File: config.mk
export PLATFORM = ihp-sg13g2
export DESIGN_NAME = xyz_convert_scheduler
export DESIGN_NICKNAME = d
export VERILOG_FILES = /design/src/rtl/xyz_sched_pkg.sv /design/src/rtl/xyz_convert_scheduler_rr_arbiter.sv /design/src/rtl/xyz_convert_scheduler.sv
export SDC_FILE = /design/constraint.sdc
export NUM_CORES = 1
export LEC_CHECK = 0
export BUFFER_PORTS_ARGS = -buffer_cell sg13g2_buf_4
export CORE_AREA = 22 22 312 315
export DETAILED_ROUTE_END_ITERATION = 8
export DIE_AREA = 0 0 334 337
export GPL_TIMING_DRIVEN = 1
export MAX_ROUTING_LAYER = Metal4
export PLACE_DENSITY = 0.68
export SYNTH_ARGS = -nofsm -noshare
export SYNTH_HDL_FRONTEND = slang
export SYNTH_SLANG_ARGS = --single-unit
File: constraint.sdc
create_clock -name Clk -period 1.49 [get_ports Clk]
set_input_delay 0.0745 -clock Clk [delete_from_list [all_inputs] [get_ports Clk]]
set_output_delay 0.0745 -clock Clk [all_outputs]
set_load 0.05 [all_outputs]
File: src/rtl/xyz_sched_pkg.sv
// Shared types and constants for the RGB->XYZ conversion scheduler.
//   state_t  : scheduler FSM states
//   DBL_W    : IEEE-754 double operand width
//   DBL_ONE / DBL_HALF : handy double constants (1.0 and 0.5)
package xyz_sched_pkg;

  typedef enum logic [1:0] {
    IDLE   = 2'd0,
    SETTLE = 2'd1,
    RESP   = 2'd2
  } state_t;

  localparam int DBL_W = 64;

  localparam logic [63:0] DBL_ONE  = 64'h3FF0000000000000;
  localparam logic [63:0] DBL_HALF = 64'h3FE0000000000000;

endpackage

File: src/rtl/xyz_convert_scheduler_rr_arbiter.sv
// Round-robin arbiter: combinational one-hot grant to the first asserted
// request found searching upward from ptr, modulo NUM_REQ.
//   req    : request vector
//   ptr    : requester with highest priority this cycle
//   grant  : one-hot grant, all zero when nothing requests
//   winner : index of the granted requester (0 when none)
//   any    : at least one request asserted
module rr_arbiter
#(
  parameter int NUM_REQ = 2
)
(
  input  logic [NUM_REQ-1:0] req,
  input  logic [1:0]         ptr,
  output logic [NUM_REQ-1:0] grant,
  output logic [1:0]         winner,
  output logic               any
);

  // Priority search in rotated order; the inner loop keeps every select constant.
  always_comb begin : search
    logic [2:0] pos_v;
    grant  = '0;
    winner = 2'd0;
    any    = 1'b0;
    pos_v  = 3'd0;
    for (int k = 0; k < NUM_REQ; k++) begin
      pos_v = {1'b0, ptr} + 3'(k);
      if (pos_v >= 3'(NUM_REQ)) begin
        pos_v = pos_v - 3'(NUM_REQ);
      end else begin
        pos_v = pos_v;
      end
      for (int i = 0; i < NUM_REQ; i++) begin
        if (!any && req[i] && (pos_v[1:0] == 2'(i))) begin
          grant[i] = 1'b1;
          winner   = 2'(i);
          any      = 1'b1;
        end else begin
          any = any;
        end
      end
    end
  end

endmodule

File: src/rtl/xyz_convert_scheduler.sv
// Shares one combinational RGB->XYZ datapath between NUM_REQ requesters.
// A round-robin winner's operands are registered onto dp_R/G/B and held for
// SETTLE_CYCLES clocks, then dp_X/Y/Z is captured and returned with the
// requester id on a valid/ready response port. One request in flight at most.
//   Clk, Reset_n          : clock, async active-low reset
//   req_valid/req_ready   : per-requester handshake (ready one-hot or zero)
//   req_R/G/B             : packed operands, slice i belongs to requester i
//   dp_R/G/B, dp_X/Y/Z    : datapath operands out, results in
//   rsp_valid/ready, rsp_id, rsp_X/Y/Z : response port
//   busy                  : FSM not in IDLE
//   conv_count            : completed responses, wrapping
module xyz_convert_scheduler
  import xyz_sched_pkg::*;
#(
  parameter int NUM_REQ       = 2,
  parameter int SETTLE_CYCLES = 4,
  parameter int CNT_W         = 16
)
(
  input  logic                     Clk,
  input  logic                     Reset_n,
  input  logic [NUM_REQ-1:0]       req_valid,
  output logic [NUM_REQ-1:0]       req_ready,
  input  logic [NUM_REQ*64-1:0]    req_R,
  input  logic [NUM_REQ*64-1:0]    req_G,
  input  logic [NUM_REQ*64-1:0]    req_B,
  output logic [63:0]              dp_R,
  output logic [63:0]              dp_G,
  output logic [63:0]              dp_B,
  input  logic [63:0]              dp_X,
  input  logic [63:0]              dp_Y,
  input  logic [63:0]              dp_Z,
  output logic                     rsp_valid,
  input  logic                     rsp_ready,
  output logic [1:0]               rsp_id,
  output logic [63:0]              rsp_X,
  output logic [63:0]              rsp_Y,
  output logic [63:0]              rsp_Z,
  output logic                     busy,
  output logic [CNT_W-1:0]         conv_count
);

  state_t             state_r, state_nxt_s;
  logic [1:0]         rr_ptr_r;
  logic [3:0]         cnt_r;
  logic [NUM_REQ-1:0] grant_s;
  logic [1:0]         winner_s;
  logic               any_s;
  logic               accept_s;
  logic               rsp_hs_s;
  logic [63:0]        sel_r_s, sel_g_s, sel_b_s;
  logic [63:0]        dp_r_r, dp_g_r, dp_b_r;
  logic [63:0]        rsp_x_r, rsp_y_r, rsp_z_r;
  logic [1:0]         rsp_id_r;
  logic               rsp_valid_r;
  logic [CNT_W-1:0]   conv_count_r;

  rr_arbiter #(.NUM_REQ(NUM_REQ)) u_arb (
    .req    (req_valid),
    .ptr    (rr_ptr_r),
    .grant  (grant_s),
    .winner (winner_s),
    .any    (any_s)
  );

  // Ready is one-hot on the winner, so any valid in IDLE is a handshake.
  assign accept_s = (state_r == IDLE) && any_s;
  assign rsp_hs_s = (state_r == RESP) && rsp_valid_r && rsp_ready;

  // Winner operand mux.
  always_comb begin
    sel_r_s = '0;
    sel_g_s = '0;
    sel_b_s = '0;
    for (int i = 0; i < NUM_REQ; i++) begin
      if (winner_s == 2'(i)) begin
        sel_r_s = req_R[i*DBL_W +: DBL_W];
        sel_g_s = req_G[i*DBL_W +: DBL_W];
        sel_b_s = req_B[i*DBL_W +: DBL_W];
      end else begin
        sel_r_s = sel_r_s;
      end
    end
  end

  // FSM state register.
  always_ff @(posedge Clk or negedge Reset_n) begin
    if (!Reset_n) begin
      state_r <= IDLE;
    end else begin
      state_r <= state_nxt_s;
    end
  end

  // FSM next-state logic.
  always_comb begin
    state_nxt_s = state_r;
    case (state_r)
      IDLE:    state_nxt_s = any_s ? SETTLE : IDLE;
      SETTLE:  state_nxt_s = (cnt_r == 4'd0) ? RESP : SETTLE;
      RESP:    state_nxt_s = rsp_hs_s ? IDLE : RESP;
      default: state_nxt_s = IDLE;
    endcase
  end

  // FSM outputs: grants only while idle.
  always_comb begin
    req_ready = '0;
    case (state_r)
      IDLE:    req_ready = grant_s;
      default: req_ready = '0;
    endcase
  end

  // Operand registers, round-robin pointer and settle counter.
  always_ff @(posedge Clk or negedge Reset_n) begin
    if (!Reset_n) begin
      dp_r_r   <= 64'd0;
      dp_g_r   <= 64'd0;
      dp_b_r   <= 64'd0;
      rsp_id_r <= 2'd0;
      rr_ptr_r <= 2'd0;
      cnt_r    <= 4'd0;
    end else if (accept_s) begin
      dp_r_r   <= sel_r_s;
      dp_g_r   <= sel_g_s;
      dp_b_r   <= sel_b_s;
      rsp_id_r <= winner_s;
      rr_ptr_r <= (winner_s == 2'(NUM_REQ-1)) ? 2'd0 : winner_s + 2'd1;
      cnt_r    <= 4'(SETTLE_CYCLES-1);
    end else if ((state_r == SETTLE) && (cnt_r != 4'd0)) begin
      cnt_r <= cnt_r - 4'd1;
    end else begin
      cnt_r <= cnt_r;
    end
  end

  // Result capture, response valid and completion counter.
  always_ff @(posedge Clk or negedge Reset_n) begin
    if (!Reset_n) begin
      rsp_x_r      <= 64'd0;
      rsp_y_r      <= 64'd0;
      rsp_z_r      <= 64'd0;
      rsp_valid_r  <= 1'b0;
      conv_count_r <= '0;
    end else if ((state_r == SETTLE) && (cnt_r == 4'd0)) begin
      rsp_x_r     <= dp_X;
      rsp_y_r     <= dp_Y;
      rsp_z_r     <= dp_Z;
      rsp_valid_r <= 1'b1;
    end else if (rsp_hs_s) begin
      rsp_valid_r  <= 1'b0;
      conv_count_r <= conv_count_r + CNT_W'(1);
    end else begin
      rsp_valid_r <= rsp_valid_r;
    end
  end

  assign dp_R       = dp_r_r;
  assign dp_G       = dp_g_r;
  assign dp_B       = dp_b_r;
  assign rsp_id     = rsp_id_r;
  assign rsp_X      = rsp_x_r;
  assign rsp_Y      = rsp_y_r;
  assign rsp_Z      = rsp_z_r;
  assign rsp_valid  = rsp_valid_r;
  assign busy       = (state_r != IDLE);
  assign conv_count = conv_count_r;

endmodule

==> run_results.csv, run 1 <==
group,metric,value,unit
global_route,grt_pass1_vias,17900,
pwr,power_switching,20.7,mW
placement,post_dp_cell_area,46700,sq um
routing,final_antenna_net_count,0,
global_route,grt_use_total,19.6,%
clock_tree,cts_buffer_depth,3,
global_route,grt_max_degree,9,
floorplan,core,84400,sq um
layout,drive_gt1_share,40.9,%
routing,drcViolationCount,0,
placement,io_buffer_count,985,
synth,synth-simple-area-share,5.36,%
pwr,clockPowerShare,16.2,%
clock_tree,clkSinkCount,409,
sta,hold_violations,0,
sta,drv_slew,0,
sta,final.period_utilization,96.1,%
critical_path,cp_cell_sequence,"nor2_2 -> and3_1 -> buf_8 -> buf_4 -> buf_4 -> a22oi_1 -> nand2_1 -> dlygate4sd3_1",
routing,drt_wl_total,126000,microns
sta,slew_headroom,84.8,%
critical_path,cp_common_cell,"buf_4",
routing,dr_wl_metal4,5050,microns
global_route,grt_pass1_wl,171000,microns
pwr,p_leak,2520,nW
synth,synth-seq-cells,409,
global_route,overflow,0,
critical_path,cp.required,1.65,ns
synth,synth_cells,1229,
sta,clock-skew-final,0.00697,ns
clock_tree,cts.clk_slew.worst_paths,0.03,ns
placement,post-place-ws,0.0454,ns
critical_path,critPathMaxFanout,8,
synth,yosysWarnings,1,
pwr,powerDensity,1090,nW/um^2
flow_run,cap_viol_max_count,0,
sta,worstMarginPinSlew,0.381,ns
pwr,sw_frac_of_total,34.3,%
floorplan,dieArea,113000,sq um
floorplan,ioPinCount,987,
synth,avgSynthCellArea,25.6,sq um
critical_path,rr_worst_depth,8,
critical_path,worstPathArrival,1.60,ns
sta,fmax,0.699,GHz
synth,synth.largest_area_cell,"dfrbpq_1",
layout,areaGrowthSynthToFinish,76.8,%
hold_path,min_path_cells,3,
floorplan,die_w,334,microns
sta,drv_fanout,0,
critical_path,worstSetupPathType,"reg -> reg",
placement,placedCellCount,2347,
synth,synthMuxAreaShare,23.5,%
sta,finalCriticalPeriod,1.43,ns
routing,avgViaCountPerCell,6.01,
clock_tree,cts-root-buf,"buf_16",
synth,ys_types,30,
critical_path,slowest_delay,0.37,ns
floorplan,num_rows,77,
layout,stdcell_area,55500,sq um
routing,vias,16600,
hold_path,holdCritPathClass,"in -> reg",
synth,netlist_area,31400,sq um
routing,wl_metal3,55100,microns
layout,nets,3347,
pwr,combPwrFrac,43.3,%
clock_tree,cts_tree,"built",
pwr,seq_power_share,40.6,%
synth,synth.area.top_cells,"dfrbpq_1 (64%), mux2_1 (24%), nand2_1 (4.1%)",
pwr,cellInternalPower,39.6,mW
synth,synth_compound_area_share,3.25,%
sta,finalHoldWorstSlack,0.0513,ns
global_route,grt_antenna_before_repair,0,
synth,synth-xor-area-share,0.740,%
placement,hpwlAfterDp,98200,microns
critical_path,worst_path_max_delay_cell,"dlygate4sd3_1",
routing,drt-metal2-wl,65600,microns
placement,gp_congestion,0.872,
synth,synth_comb_area_leader,"multiplexers",
synth,synth.top_cell.area_share,63.8,%
synth,seq_area_frac_synth,63.8,%
clock_tree,h-tree-depth,3,
pwr,peakVddDrop,21.9,mV
sta,worst_slack,0.0587,ns
floorplan,die_h,337,microns
layout,stdcell_count,2770,
sta,setup_viol,0,
critical_path,crit_path_end_kind,"register",
floorplan,start_util,37.2,%
routing,drtIter0Drc,1193,
routing,post_drt_wl_per_cell,45.4,microns
synth,syn_nets,1810,
routing,dr.pass1.iters,5,
floorplan,tapCellCount,0,
critical_path,critPathLaunchType,"register",
layout,num_antenna_cells,0,
clock_tree,numCtsBuffers,61,
clock_tree,clk_latency,0.29,ns
run_status,status,"complete, no violations",
worst paths after layout:
kind	start	endpoint	slack [ns]
min in group asynchronous	Reset_n	rsp_valid	0.18
worst min-delay path	req_B[43]	dp_B[43]	0.05
max in group asynchronous	Reset_n	dp_G[50]	0.76
worst min register to register	dp_B[49]	dp_B[49]	0.28
worst max-delay path	state_r[0]	dp_B[20]	0.06
worst max register to register	state_r[0]	dp_B[20]	0.06
critical path: cells and delay by family (launching register included):
kind,cells,cell delay [ns]
and+or+nand+nor,3,0.30
DFF,1,0.20
buffers and inverters,4,0.72
AOI/OAI and AO/OA,1,0.08
cell usage after synthesis:
cell	number
nor4_1	1
and2_1	3
buf_2	30
xnor2_1	13
or4_1	1
nand2_2	1
nor2b_1	1
a21oi_1	1
xor2_1	3
a22oi_1	85
buf_8	20
o21ai_1	7
tielo	1
nor3_2	1
nand2b_1	2
nand2_1	179
nand4_1	6
dfrbpq_1	409
nor2_1	3
and3_1	3
nand2b_2	2
inv_1	7
buf_1	27
nand3_1	5
nor4_2	2
and4_1	1
mux2_1	407
a21o_1	2
buf_4	4
nor3_1	2
cell type report:
type                            instances  area (sq um)
Clock buffer                           66          2990
Inverter                                7          38.1
Clock inverter                          1          5.44
Fill cell                            3457         28900
Timing Repair Buffer                 1555         22100
Multi-Input combinational cell        731         10300
Sequential cell                       409         20000
Tie cell                                1          7.26
registers in the layout (all words and copies together) (netlist names):
name and cells:
rsp_Y 64, rr_ptr_r 1, rsp_id 1, rsp_Z 64, cnt_r 4, rsp_X 64, conv_count 16, state_r 2
dp_B 64, dp_R 64, dp_G 64, rsp_valid 1
metrics by stage:
step                utilization (%)   TNS, ns  power [mW]
finish                         65.8         0        60.3
global route                   65.8  -0.00560        62.1
CTS                            65.7         0        60.0
detailed placement             55.3         0        49.4
global placement               55.3         0        49.2
floorplan                         -         0        38.4
per-layer routing:
layer	vias to the layer above	global-route usage [%]	share of wire, %
Metal5	-	-	0
Metal4	0	0.688	4.0
Metal3	509	22.2	44
Metal2	8340	35.1	52
Metal1	7785	-	-
repair_timing:
action,CTS,global route
setup buffers,0,3
gates resized for setup,2,6
endpoints found under the hold margin,274,1
hold buffers,352,1
endpoints found under the setup margin,2,27
pin swaps,0,2
cell families (layout without fill, tap and decap cells):
kind of cell           count (synthesis)  count (layout)
flip-flops                           409             409
AO/OA/AOI/OAI                         95              95
AND/OR/NAND/NOR                      213             213
other                                  1               1
multiplexers                         407             407
buffers and inverters                 88            1629
XOR/XNOR                              16              16
power by group through the flow:
| stage | combinational [mW] | clock, mW | sequential [mW] |
|---|---|---|---|
| 3_3_place_gp | 24.9 | 0 | 24.3 |
| 5_1_grt | 27.1 | 10.2 | 24.8 |
| 6_report | 26.1 | 9.74 | 24.5 |
| 3_5_place_dp | 25.0 | 0 | 24.4 |
| 2_1_floorplan | 6.23 | 0 | 32.2 |
| 4_1_cts | 25.8 | 9.78 | 24.4 |
cell usage in the layout, fill, tap and decap left out, types with 2 or more instances in the layout:
cell           instances
nand2_2                2
mux2_1               407
and3_1                 2
o21ai_1                7
nor3_1                 2
buf_8                 17
buf_4               1002
a22oi_1               85
nor2_1                 2
buf_2                 39
nand2b_1               2
xor2_1                 3
nand4_1                6
buf_16                66
nand3_1                5
and2_1                 3
buf_1                144
nand2b_2               2
nor4_2                 2
dfrbpq_1             409
dlygate4sd3_1        352
inv_1                  8
xnor2_1               13
a21o_1                 2
nand2_1              178
No activity file was read; power rests on OpenSTA's default activity.
==> run 2: changes to the inputs <==
- CORE_AREA: 22 22 312 315 -> 18 18 319 322
- DIE_AREA: 0 0 334 337 -> 0 0 337 340
- PLACE_DENSITY: 0.68 -> unset
==> run_results.csv, run 2 (synthesis gave the netlist of run 1 again) <==
group,metric,value,unit
run_status,status,"complete, no violations",
routing,final_antenna_net_count,0,
layout,mostFrequentLayoutCells,"buf_4 (994), dfrbpq_1 (409), mux2_1 (407)",
floorplan,num_rows,80,
routing,drcViolationCount,0,
pwr,powerDensity,1080,nW/um^2
layout,drive_gt1_share,41.1,%
placement,post_dp_cell_area,46700,sq um
critical_path,reg2reg_slack,0.05,ns
layout,areaGrowthSynthToFinish,76.1,%
critical_path,crit_path_end_kind,"register",
layout,fin_util,60.9,%
pwr,p_leak,2920,nW
global_route,grt_antenna_before_repair,0,
clock_tree,cts_tree,"built",
floorplan,dieArea,115000,sq um
hold_path,holdCritPathClass,"in -> reg",
layout,final_common_cell,"buf_4",
sta,finalCriticalPeriod,1.44,ns
routing,drtIter0Drc,1081,
critical_path,worst_path_max_delay_cell,"dlygate4sd3_1",
routing,avgViaCountPerCell,5.83,
clock_tree,cts.clk_slew.worst_paths,0.02,ns
critical_path,r2r-start,"state_r[0]",
critical_path,worstSetupPathType,"reg -> reg",
placement,hpwlAfterDp,93500,microns
hold_path,hp-start,"req_B[94]",
sta,finalHoldWorstSlack,0.0483,ns
routing,vias,16100,
placement,gp_congestion,0.816,
sta,drv_fanout,0,
placement,post-place-ws,-0.0712,ns
floorplan,ioPinCount,987,
floorplan,die_w,337,microns
sta,worstMarginPinSlew,0.265,ns
global_route,overflow,0,
global_route,grt_max_degree,9,
floorplan,start_util,34.6,%
routing,dr_wl_metal4,4680,microns
global_route,grt_pass1_vias,17600,
sta,totalNegativeSetupSlack,0,ns
critical_path,critPathMaxFanout,7,
routing,post_drt_wl_per_cell,42.8,microns
routing,drt_wl_total,118000,microns
hold_path,min_path_cells,3,
sta,final.period_utilization,96.5,%
pwr,finalPower,60.0,mW
critical_path,cp_cell_sequence,"nor2_2 -> and3_2 -> buf_2 -> buf_1 -> a22oi_1 -> dlygate4sd3_1 -> nand2_1",
critical_path,slowest_delay,0.41,ns
layout,stdcell_area,55300,sq um
critical_path,rr_endpoint,"dp_G[17]",
sta,rsz0062_at_grt,"yes",
critical_path,critPathLaunchType,"register",
global_route,grt_pass1_wl,161000,microns
routing,wl_metal3,52000,microns
sta,worst_slack,0.0523,ns
layout,stdcell_count,2762,
floorplan,tapCellCount,0,
floorplan,core,90900,sq um
sta,clock-skew-final,0.00862,ns
sta,drv_slew,0,
routing,drt-metal2-wl,61400,microns
sta,slew_headroom,89.4,%
layout,nets,3339,
sta,hold_violations,0,
placement,io_buffer_count,985,
flow_run,cap_viol_max_count,0,
pwr,peakVddDrop,12.7,mV
hold_path,holdPathEnd,"dp_B[30]",
clock_tree,numCtsBuffers,61,
layout,num_antenna_cells,0,
layout,fill_cells,4043,
critical_path,worstPathArrival,1.61,ns
routing,dr.pass1.iters,4,
clock_tree,cts-root-buf,"buf_16",
critical_path,rr_worst_depth,7,
clock_tree,clk_latency,0.30,ns
clock_tree,h-tree-depth,3,
sta,setup_viol,0,
sta,fmax,0.696,GHz
critical_path,cp.required,1.67,ns
floorplan,die_h,340,microns
clock_tree,clkSinkCount,409,
global_route,grt_use_total,17.7,%
clock_tree,cts_buffer_depth,3,
placement,placedCellCount,2355,
-- run 2: final cells by class --
| cell class | count | area [sq um] | area share (%) |
|---|---|---|---|
| clock buffer | 66 | 2990 | 5.41 |
| clock inverter | 1 | 5.44 | 0.00984 |
| inverter | 7 | 38.1 | 0.0689 |
| multi-input combinational | 731 | 10300 | 18.7 |
| sequential | 409 | 20000 | 36.2 |
| tie | 1 | 7.26 | 0.0131 |
| timing repair buffer | 1547 | 21900 | 39.6 |
-- run 2: where the power goes --
group	switching, mW	internal, mW
Combinational	14.8	10.9
Clock	3.34	6.43
Sequential	2.24	22.2
-- run 2: worst max-delay path by stage --
stage / to / start / slack [ns]
2_1_floorplan: conv_count[11] / conv_count[3] / 0.22
3_3_place_gp: rsp_X[41] / state_r[1] / 0.08
3_5_place_dp: rsp_Z[62] / state_r[1] / -0.07
4_1_cts: rsp_Z[62] / state_r[1] / 0.02
5_1_grt: dp_B[8] / state_r[0] / -0.003
6_report: dp_G[17] / state_r[0] / 0.05
-- run 2: layer usage --
layer / up-vias / track usage (%) / part of all wire (%)
Metal1: 7749 / - / -
Metal2: 7891 / 31.3 / 52
Metal3: 459 / 20.2 / 44
Metal4: 0 / 1.08 / 4.0
Metal5: - / - / 0
-- run 2: worst max-delay path, delay by kind of cell (launching register included) --
kind | cells | cell delay (ns)
buffers and inverters | 3 | 0.69
DFF | 1 | 0.20
and+or+nand+nor | 3 | 0.32
AOI/OAI and AO/OA | 1 | 0.10
-- run 2: repair_timing --
action / CTS / global route
endpoints found under the hold margin: 270 / 0
setup buffers: 0 / 0
resized for setup: 4 / 16
pin swaps: 0 / 3
endpoints found under the setup margin: 10 / 39
hold buffers: 340 / 0
==> run 3: changes to the inputs <==
- ABC_AREA: unset -> 1
- CORE_AREA: 18 18 319 322 -> 18 18 318 321
- DIE_AREA: 0 0 337 340 -> 0 0 336 339
==> run_results.csv, run 3 <==
group,metric,value,unit
synth,synth.largest_area_cell,"dfrbpq_1",
sta,finalHoldWorstSlack,0.0365,ns
synth,synthMuxAreaShare,11.2,%
critical_path,rr_worst_depth,8,
floorplan,die_w,336,microns
hold_path,holdCritPathClass,"in -> reg",
critical_path,crit_path_end_kind,"register",
synth,ys_top_cells_by_count,"dfrbpq_1 (409), nand2_1 (260), mux2_1 (192)",
routing,drt-metal2-wl,64600,microns
routing,dr.pass1.iters,5,
global_route,grt_use_total,20.5,%
critical_path,rr_endpoint,"dp_R[63]",
critical_path,worstSetupPathType,"reg -> reg",
placement,gp_congestion,0.821,
sta,setup_viol,0,
synth,yosysWarnings,1,
global_route,grt_max_degree,9,
routing,vias,19800,
routing,drt_wl_total,138000,microns
pwr,clockPowerShare,16.6,%
critical_path,cp.required,1.64,ns
placement,hpwlAfterDp,98300,microns
pwr,powerDensity,1020,nW/um^2
floorplan,core,89400,sq um
sta,finalCriticalPeriod,1.40,ns
floorplan,num_rows,79,
synth,synth_compound_area_share,9.71,%
synth,synth_comb_area_leader,"multiplexers",
placement,io_buffer_count,985,
hold_path,holdPathEnd,"dp_R[35]",
clock_tree,h-tree-depth,3,
synth,synth_most_common_cell,"dfrbpq_1",
synth,synth.area.top_cells,"dfrbpq_1 (64%), mux2_1 (11%), nand2_1 (6.1%)",
placement,post-place-ws,0.142,ns
pwr,sw_frac_of_total,35.6,%
synth,synth.top_cell.area_share,64.3,%
global_route,grt_pass1_wl,188000,microns
synth,seq_area_frac_synth,64.3,%
pwr,power_switching,21.3,mW
layout,mostFrequentLayoutCells,"buf_4 (999), dlygate4sd3_1 (564), dfrbpq_1 (409)",
routing,drtIter0Drc,1549,
routing,dr_wl_metal4,7180,microns
sta,worstMarginPinSlew,0.273,ns
global_route,grt_pass1_vias,20600,
clock_tree,cts_buffer_depth,3,
pwr,finalPower,59.8,mW
flow_run,cap_viol_max_count,0,
clock_tree,clkSinkCount,409,
layout,drive_gt1_share,34.2,%
routing,final_antenna_net_count,0,
critical_path,critPathMaxFanout,7,
critical_path,reg2reg_slack,0.09,ns
layout,nets,3856,
layout,final_common_cell,"buf_4",
sta,final.period_utilization,93.7,%
sta,drv_fanout,0,
clock_tree,cts.clk_slew.worst_paths,0.03,ns
routing,drcViolationCount,0,
clock_tree,cts_tree,"built",
run_status,status,"complete, no violations",
sta,clock-skew-final,0.00808,ns
critical_path,worstPathArrival,1.55,ns
sta,drv_slew,0,
clock_tree,numCtsBuffers,61,
sta,slew_headroom,89.1,%
pwr,peakVddDrop,23.8,mV
sta,hold_violations,0,
layout,num_antenna_cells,0,
global_route,overflow,0,
synth,synth-simple-area-share,8.47,%
synth,synth_cells,1521,
hold_path,hp-start,"req_R[99]",
routing,wl_metal3,66400,microns
synth,synth-xor-area-share,0.605,%
synth,ys_types,29,
pwr,combPwrFrac,42.5,%
global_route,grt_antenna_before_repair,0,
pwr,seq_power_share,40.9,%
pwr,cellInternalPower,38.5,mW
floorplan,dieArea,114000,sq um
synth,avgSynthCellArea,20.5,sq um
layout,areaGrowthSynthToFinish,88.9,%
synth,syn_nets,2102,
pwr,p_leak,2680,nW
synth,ys.flop_type,"dfrbpq_1",
critical_path,r2r-start,"state_r[1]",
floorplan,die_h,339,microns
sta,fmax,0.716,GHz
sta,worst_slack,0.0935,ns
clock_tree,clk_latency,0.30,ns
clock_tree,cts-root-buf,"buf_16",
routing,avgViaCountPerCell,6.05,
hold_path,min_path_cells,3,
synth,synth-seq-cells,409,
critical_path,critPathLaunchType,"register",
routing,post_drt_wl_per_cell,42.1,microns
synth,netlist_area,31200,sq um
floorplan,start_util,34.9,%
floorplan,ioPinCount,987,
floorplan,tapCellCount,0,
==> run 3: power by group through the flow <==
stage          Clock, mW  Sequential (mW)  Combinational [mW]
5_1_grt             10.3             24.8                26.3
3_3_place_gp           0             24.2                23.3
6_report            9.91             24.5                25.4
4_1_cts             9.85             24.2                24.5
2_1_floorplan          0             31.9                5.21
3_5_place_dp           0             24.2                23.5
==> run 3: kinds of logic (layout without fill, tap and decap cells) <==
kind of cell,count (synthesis),in the layout
compound gates,304,304
xor+xnor,13,13
buf+inv,262,2020
mux,192,192
simple gates,340,340
flops,409,409
other cells,1,1
==> run 3: per-layer routing <==
metal | track usage [%] | part of all wire [%]
Metal2 | 33.8 | 47
Metal3 | 25.5 | 48
Metal4 | 1.05 | 5.2
Metal5 | - | 0
==> run 3: layout make-up <==
type	instances	area [sq um]
clock buffers	66	2990
flip-flops and latches	409	20000
multi-input cells	849	9350
tie cells	1	7.26
clock inverters	1	5.44
repair buffers	1790	25600
fillers	3696	30500
inverters	163	916
==> run 3: worst max path at each step <==
stage	startpoint	endpoint	depth (start not counted)
2_1_floorplan	rsp_valid	conv_count[6]	8
3_3_place_gp	state_r[1]	dp_G[17]	7
3_5_place_dp	state_r[1]	dp_B[31]	7
4_1_cts	state_r[1]	req_ready[1]	6
5_1_grt	state_r[1]	dp_G[60]	8
6_report	state_r[1]	dp_R[63]	8
==> run 3: per-stage QoR <==
stage / util (%) / TNS [ns] / instance area, sq um / std cells
global placement: 52.1 / 0 / 46600 / 2644
CTS: 65.4 / 0 / 58500 / 3256
detailed placement: 52.1 / 0 / 46600 / 2646
global route: 65.9 / -0.0452 / 58900 / 3279
floorplan: - / 0 / 31200 / 1521
finish: 65.9 / 0 / 58900 / 3279
==> run 3: worst max-delay path: stages (launching register included) <==
cell and delay (ns):
dfrbpq_1 0.21, nor2_2 0.07, o21ai_1 0.11, buf_1 0.13, buf_4 0.12, buf_1 0.17, buf_1 0.22, a21oi_1 0.09
a22oi_1 0.13
==> run 3: what timing repair did <==
item | in CTS | in global routing
setup buffers | 0 | 1
resized for setup | 2 | 11
pin swaps | 0 | 0
hold buffers | 543 | 22
endpoints found under the setup margin | 1 | 8
endpoints found under the hold margin | 385 | 22
